File: config.mk
export PLATFORM = asap7
export DESIGN_NAME = mux_ff_scan
export DESIGN_NICKNAME = d
export VERILOG_FILES = /design/src/rtl/mux_ff_scan.sv
export SDC_FILE = /design/constraint.sdc
export NUM_CORES = 1
export LEC_CHECK = 0
export ABC_AREA = 1
export BUFFER_PORTS_ARGS = -buffer_cell BUFx2_ASAP7_75t_R
export CORE_MARGIN = 1
export CORE_UTILIZATION = 25
export CORNER = BC
export CTS_CLUSTER_SIZE = 14
export DETAILED_ROUTE_END_ITERATION = 6
export HOLD_SLACK_MARGIN = 12.0
export PLACE_DENSITY = 0.47
export SLEW_MARGIN = 20
export SYNTH_ARGS = -nofsm -noshare
export SYNTH_HDL_FRONTEND = slang
export SYNTH_SLANG_ARGS = --single-unit
export TNS_END_PERCENT = 100
File: constraint.sdc
# times in ps, capacitances in fF
create_clock -name clk -period 165 [get_ports clk]
set_input_delay 8.25 -clock clk [delete_from_list [all_inputs] [get_ports clk]]
set_output_delay 8.25 -clock clk [all_outputs]
set_load 0.5 [all_outputs]
File: src/rtl/mux_ff_scan.sv
// Registered NCH:1 channel selector with direct/auto-scan modes, dwell counter,
// valid/ready output handshake and out-of-range select flag.
module mux_ff_scan #(
    parameter int unsigned WIDTH  = 8,
    parameter int unsigned NCH    = 4,
    parameter int unsigned SELW   = $clog2(NCH),
    parameter int unsigned DWELLW = 4
) (
    input  logic                 clk,
    input  logic                 reset,
    input  logic [NCH*WIDTH-1:0] din,
    input  logic                 mode,
    input  logic [SELW-1:0]      sel,
    input  logic                 en,
    input  logic [DWELLW-1:0]    dwell,
    input  logic                 out_ready,
    output logic [WIDTH-1:0]     q,
    output logic [SELW-1:0]      q_ch,
    output logic                 q_valid,
    output logic                 sel_err
);

    logic [WIDTH-1:0]  q_q, q_d;
    logic [SELW-1:0]   q_ch_q, q_ch_d;
    logic              q_valid_q, q_valid_d;
    logic              sel_err_q, sel_err_d;
    logic [SELW-1:0]   ptr_q, ptr_d;
    logic [DWELLW-1:0] dcnt_q, dcnt_d;
    logic              mode_q, mode_d;

    logic              stall;
    logic              adv;
    logic              mode_chg;
    logic              sel_oob;
    logic [WIDTH-1:0]  sel_data;
    logic [WIDTH-1:0]  ptr_data;

    assign stall    = q_valid_q & ~out_ready;
    assign adv      = en & ~stall;
    assign mode_chg = (mode != mode_q);

    // Index by equality so NCH need not be a power of two and no slice runs off the end.
    always_comb begin
        sel_data = '0;
        ptr_data = '0;
        sel_oob  = 1'b1;
        for (int k = 0; k < NCH; k++) begin
            if (sel == SELW'(k)) begin
                sel_data = din[k*WIDTH +: WIDTH];
                sel_oob  = 1'b0;
            end
            if (ptr_q == SELW'(k)) begin
                ptr_data = din[k*WIDTH +: WIDTH];
            end
        end
    end

    always_comb begin
        q_d       = q_q;
        q_ch_d    = q_ch_q;
        q_valid_d = q_valid_q;
        sel_err_d = 1'b0;
        ptr_d     = ptr_q;
        dcnt_d    = dcnt_q;
        mode_d    = mode;

        // Consumption first; a capture below overrides it.
        if (q_valid_q && out_ready) begin
            q_valid_d = 1'b0;
        end

        if (mode_chg) begin
            ptr_d  = '0;
            dcnt_d = '0;
        end else if (!mode_q) begin
            if (adv) begin
                q_ch_d    = sel;
                q_valid_d = 1'b1;
                if (sel_oob) begin
                    q_d       = '0;
                    sel_err_d = 1'b1;
                end else begin
                    q_d = sel_data;
                end
            end
        end else begin
            if (adv) begin
                if (dcnt_q == dwell) begin
                    q_d       = ptr_data;
                    q_ch_d    = ptr_q;
                    q_valid_d = 1'b1;
                    dcnt_d    = '0;
                    ptr_d     = (ptr_q == SELW'(NCH - 1)) ? '0 : ptr_q + SELW'(1);
                end else begin
                    // Wraps through all-ones if dwell was lowered below dcnt.
                    dcnt_d = dcnt_q + DWELLW'(1);
                end
            end
        end
    end

    always_ff @(posedge clk) begin
        if (reset) begin
            q_q       <= '0;
            q_ch_q    <= '0;
            q_valid_q <= 1'b0;
            sel_err_q <= 1'b0;
            ptr_q     <= '0;
            dcnt_q    <= '0;
            mode_q    <= 1'b0;
        end else begin
            q_q       <= q_d;
            q_ch_q    <= q_ch_d;
            q_valid_q <= q_valid_d;
            sel_err_q <= sel_err_d;
            ptr_q     <= ptr_d;
            dcnt_q    <= dcnt_d;
            mode_q    <= mode_d;
        end
    end

    assign q       = q_q;
    assign q_ch    = q_ch_q;
    assign q_valid = q_valid_q;
    assign sel_err = sel_err_q;

endmodule

==> impl_metrics.csv, run 1 <==
group,metric,value,unit
sta,whs,16.01,ps
final_layout,diodes,0,
setup_path,cp_max_fo,4,
place,pre_cts_ws,1.167,ps
place,gp_congestion,0.5386,
setup_path,worst_setup_path_start_kind,"flip-flop",
logic_synthesis,synth_cell_types,25,
sta,rsz0062_at_grt,"yes",
floorplan,chipHeight,12.38,microns
clock_network,htree_num_levels,1,
drt,drt_iter0_drc,19,
setup_path,crit_path_frequent_cell,"NAND2x1",
floorplan,start_util,25.46,%
clock_network,root_buffer,"BUFx2",
sta,period_needed,160.4,ps
drt,route.detailed.drc,0,
logic_synthesis,yosys_warnings,1,
clock_network,cts.sinks,18,
final_layout,synthToLayoutAreaGrowth,30.52,%
setup_path,crit_type,"reg -> reg",
global_routing,grtUsageTotal,4.893,%
drt,final_antenna_net_count,0,
power_and_ir_drop,leakage,22.31,nW
logic_synthesis,yosys.area.top_type,"OAI21x1",
sta,tightest_slew,72.63,ps
sta,fin_crit_sh,97.20,%
drt,first_pass_iters,4,
global_routing,grt_pass1_vias,1989,
drt,vias_per_cell,5.233,
setup_path,cpLargestDelayFamily,"flip-flops",
sta,finalHoldViolations,0,
global_routing,grt_start_max_net_pins,13,
floorplan,fp.coreArea,105.8,sq um
place,dpl.hpwl,491.2,microns
logic_synthesis,synth_common_cells,"58 x NAND2x1, 53 x OAI21x1, 35 x INVx1",
setup_path,required,190,ps
setup_path,end_kind,"flip-flop",
clock_network,clock_path_buffers,2,
logic_synthesis,syn_avg_cell_area,0.1100,sq um
logic_synthesis,ys_ff_latch,18,
setup_path,arrival,186,ps
power_and_ir_drop,p_per_area,13100,mW/mm^2
run_status,status,"finished clean",
sta,final_max_slew_viol_count,0,
clock_network,cts_tree,"built",
floorplan,placementRows,38,
setup_path,max_stage_delay,51,ps
clock_network,insertion_delay,34,ps
sta,layout_setup_ws,4.613,ps
power_and_ir_drop,ir_worst_vdd,0.003348,V
floorplan,ios,55,
sta,skew,2.050,ps
drt,vias,2067,
setup_path,cpMaxStageDelayCell,"DFFHQNx1",
logic_synthesis,syn_area,26.94,sq um
logic_synthesis,synth_area_leaders,"OAI21x1 23%, DFFHQNx1 19%, NAND2x1 19%",
sta,setup_violations,0,
clock_network,path_clk_slew,25,ps
place,place_inst,383,
logic_synthesis,netlist_instances,245,
final_layout,stdcell_count,395,
logic_synthesis,synthFlopType,"DFFHQNx1",
floorplan,dieArea,153.3,sq um
logic_synthesis,yosysMostFrequentCell,"NAND2x1",
setup_path,cp.buffers_inverters,1,
hold_path,hold_class,"in -> reg",
final_layout,final_nets,363,
logic_synthesis,synth_nets,288,
logic_synthesis,synth_top_area_share,22.94,%
logic_synthesis,synthArstFlopShare,0,%
job,cap_violations,0,
drt,drt-total-wl,607,microns
logic_synthesis,ys_seq_area_share,19.48,%
global_routing,grt_pass1_wl,950,microns
clock_network,cts_made_buffers,3,
drt,wire_per_inst,1.537,microns
place,numPortBuffers,53,
sta,timing.fmax,6.235,GHz
sta,fin_setup_tns,0,ps
global_routing,gr-total-overflow,0,
floorplan,die_w,12.38,microns
final_layout,drive_gt1_share,33.86,%
setup_path,path_cells,"XOR2x2, NAND2x2, NOR2x2, NAND2x1, BUFx3, NAND2x1, AOI21x1",
sta,slew_headroom,77.30,%
## report_power, final
| part | switching, mW | internal, mW | total, mW |
|---|---|---|---|
| clock | 0.0570 | 0.0393 | 0.0963 |
| sequential | 0.00358 | 0.177 | 0.180 |
| combinational | 0.104 | 0.0802 | 0.184 |
## registers in the layout, indices dropped and copies added, names as in the netlist
register,count
dcnt_q,4
mode_q,1
ptr_q,2
q,8
q_ch,2
q_valid,1
## metrics by stage
stage / utilization (%) / total power [mW] / area (sq um)
floorplan: - / 0.3107 / 27.02
global placement: 32.28 / 0.3685 / 34.16
detailed placement: 32.28 / 0.3688 / 34.16
CTS: 32.94 / 0.4642 / 34.86
global route: 33.23 / 0.4789 / 35.17
finish: 33.23 / 0.4608 / 35.17
## what timing repair did
item                                   in CTS  in global routing
hold buffers                                5                  1
resized for setup                           0                  1
setup endpoints to repair                   0                 10
setup buffers                               0                  1
endpoints found under the hold margin       4                  1
## cells in the final DEF, fill, tap and decap left out, types with 2 or more instances in the layout
cell type	count
AND2x2	4
AO21x1	3
AOI21x1	2
BUFx2	62
BUFx3	13
BUFx6f	5
DFFHQNx1	17
INVx1	35
INVx2	2
NAND2x1	57
NAND2x2	3
NAND3x1	8
NOR2x1	31
NOR2x2	3
OAI21x1	53
XNOR2x2	6
XOR2x2	5
## final timing paths
kind | from | slack [ps] | to | cells after the start
max | dcnt_q[1]$_SDFFE_PP0P_ | 5 | ptr_q[1]$_SDFFE_PP0P_ | 7
min | din[10] | 16 | q[2]$_SDFFE_PP0P_ | 7
max reg2reg | dcnt_q[1]$_SDFFE_PP0P_ | 5 | ptr_q[1]$_SDFFE_PP0P_ | 7
min reg2reg | q_ch[1]$_SDFFE_PP0P_ | 48 | q_ch[1]$_SDFFE_PP0P_ | 3
## worst register-to-register path, stage delays in order (launching register included)
cell and delay (ps):
DFFHQNx1 51, XOR2x2 26, NAND2x2 12, NOR2x2 11
NAND2x1 18, BUFx3 18, NAND2x1 7, AOI21x1 9
## routing by layer
layer	GRT usage [%]	vias up	routed length, microns
M1	-	908	-
M2	11.98	1053	269
M3	8.882	81	268
M4	1.342	25	45
M5	1.796	0	23
M6	0	0	0
M7	0	-	0
## cell families after synthesis
kind of cell	synth area share (%)
AOI/OAI and AO/OA	25.60
other	0.1623
DFF	19.48
buffers and inverters	8.766
and+or+nand+nor	38.80
xor gates and xnor gates	7.197
## layout make-up
| cell class | instances | area (sq um) |
|---|---|---|
| inverters | 37 | 1.648 |
| repair buffers | 77 | 6.167 |
| tie cells | 1 | 0.04374 |
| multi-input cells | 182 | 19.49 |
| fillers | 581 | 70.65 |
| clock buffers | 4 | 0.3353 |
| flip-flops and latches | 18 | 5.263 |
| well taps | 76 | 2.216 |
Note: power is estimated with default switching activity, not from simulation.
==> run 2: changes to the inputs <==
- PLACE_DENSITY: 0.47 -> 0.59
==> impl_metrics.csv, run 2 (synthesis results as in run 1) <==
group,metric,value,unit
setup_path,crit_type,"reg -> reg",
setup_path,end_kind,"flip-flop",
power_and_ir_drop,intPower,0.2952,mW
clock_network,cts_tree,"built",
final_layout,mostFrequentLayoutCells,"61 x BUFx2, 55 x NAND2x1, 53 x OAI21x1",
power_and_ir_drop,ir_worst_vdd,0.003679,V
clock_network,clock_path_buffers,2,
global_routing,grt_pass1_vias,2046,
final_layout,mostFrequentLayoutCell,"BUFx2",
drt,vias_per_cell,5.298,
global_routing,gr-total-overflow,0,
floorplan,start_util,25.46,%
sta,slew_headroom,77.73,%
drt,wire_per_inst,1.512,microns
drt,first_pass_iters,4,
power_and_ir_drop,combinationalPowerShare,40.2,%
floorplan,dieArea,153.3,sq um
sta,timing.fmax,6.161,GHz
power_and_ir_drop,fin_total_pwr,0.4556,mW
global_routing,grt_start_max_net_pins,15,
sta,rsz0062_at_grt,"no",
drt,routed-wl-m4,36,microns
clock_network,cts.sinks,18,
setup_path,worst_setup_path_start_kind,"flip-flop",
drt,drt-total-wl,588,microns
global_routing,grtUsageTotal,4.909,%
power_and_ir_drop,power_frac_seq,39.6,%
power_and_ir_drop,p_clk_share,20.2,%
global_routing,grt_pass1_wl,957,microns
place,post_dp_cell_area,33.78,sq um
clock_network,insertion_delay,34,ps
job,cap_violations,0,
setup_path,required,198,ps
floorplan,chipHeight,12.38,microns
drt,route.detailed.drc,0,
final_layout,synthToLayoutAreaGrowth,28.79,%
clock_network,root_buffer,"BUFx2",
sta,period_needed,162.3,ps
place,dpl.hpwl,509.9,microns
hold_path,hold_class,"in -> reg",
power_and_ir_drop,sw_frac_of_total,35.19,%
place,numPortBuffers,53,
drt,highest_layer,"M5",
drt,drt_iter0_drc,30,
floorplan,die_w,12.38,microns
sta,whs,13.88,ps
place,place_inst,380,
sta,finalHoldViolations,0,
clock_network,htree_num_levels,1,
run_status,status,"finished clean",
sta,fin_crit_sh,98.37,%
floorplan,ios,55,
setup_path,cp_max_fo,14,
power_and_ir_drop,leakage,21.62,nW
sta,tightest_slew,71.27,ps
power_and_ir_drop,p_switching,0.1603,mW
final_layout,final_nets,357,
sta,skew,2.714,ps
floorplan,placementRows,38,
clock_network,cts_made_buffers,3,
drt,wl_m3,285,microns
drt,vias,2061,
sta,layout_setup_ws,2.688,ps
place,gp_congestion,0.5112,
sta,final_max_slew_viol_count,0,
final_layout,drive_gt1_share,34.19,%
final_layout,largest_reg_flops,8,
final_layout,final_area,34.70,sq um
setup_path,arrival,196,ps
drt,drt-m2-wl,240,microns
floorplan,fp.coreArea,105.8,sq um
sta,setup_violations,0,
final_layout,diodes,0,
power_and_ir_drop,p_per_area,13130,mW/mm^2
place,pre_cts_ws,-4.007,ps
clock_network,path_clk_slew,23,ps
hold_path,hold_depth,5,
drt,final_antenna_net_count,0,
final_layout,stdcell_count,389,
setup_path,reg2reg_depth,6,
==> run 2: cell types whose count changed in the layout (fill, tap and decap cells not counted) <==
cell | previous run | this run
NAND2x1 | 57 | 55
INVx3 | 0 | 1
BUFx3 | 13 | 11
NAND2x2 | 3 | 5
DFFHQNx1 | 17 | 16
INVx1 | 35 | 34
BUFx2 | 62 | 61
NOR2x1 | 31 | 30
DFFHQNx2 | 1 | 2
BUFx6f | 5 | 3
==> run 2: cell type report <==
type	count	area [sq um]
fill	541	71.12
multi-input combinational	181	19.52
timing repair buffer	72	5.628
sequential	18	5.278
tap	76	2.216
inverter	37	1.677
clock buffer	4	0.3353
tie	1	0.04374
==> run 2: timing repair <==
item,CTS,global route
pin swaps,0,3
setup endpoints to repair,1,11
hold buffers,5,0
endpoints found under the hold margin,4,0
setup buffers,0,0
resized for setup,1,5
==> run 2: final timing paths <==
| check | startpoint | end | slack (ps) |
|---|---|---|---|
| max | mode_q$_SDFF_PP0_ | q[6]$_SDFFE_PP0P_ | 3 |
| min | en | dcnt_q[2]$_SDFFE_PP0P_ | 14 |
| max reg2reg | mode_q$_SDFF_PP0_ | q[6]$_SDFFE_PP0P_ | 3 |
| min reg2reg | q_ch[0]$_SDFFE_PP0P_ | q_ch[0]$_SDFFE_PP0P_ | 48 |
==> run 2: power by group through the flow <==
| stage | logic (mW) | clock network [mW] | registers (mW) |
|---|---|---|---|
| 6_report | 0.183 | 0.0920 | 0.180 |
| 5_1_grt | 0.193 | 0.0995 | 0.181 |
| 4_1_cts | 0.185 | 0.0953 | 0.180 |
| 3_5_place_dp | 0.181 | 0 | 0.187 |
| 3_3_place_gp | 0.180 | 0 | 0.187 |
| 2_1_floorplan | 0.124 | 0 | 0.187 |
==> run 2: per-layer routing <==
metal / track usage [%] / vias to the layer above
M6: 0 / 0
M4: 1.184 / 31
M7: 0 / -
M5: 1.470 / 0
M2: 11.21 / 1056
M1: - / 895
M3: 9.952 / 79
==> run 2: critical path, cell delays in order, from the launching register on <==
cell      delay, ps
DFFHQNx2         52
BUFx6f           22
INVx3            24
AOI21x1          14
BUFx6f           20
OAI21x1          11
NOR2x1            9
==> run 2: metrics by stage <==
| step | setup TNS (ps) | util (%) |
|---|---|---|
| final | 0 | 32.79 |
| after global routing | 0 | 32.79 |
| after CTS | 0 | 32.64 |
| after detailed placement | -20.83 | 31.92 |
| after global placement | -4.442 | 31.92 |
| after floorplan | -29.91 | - |
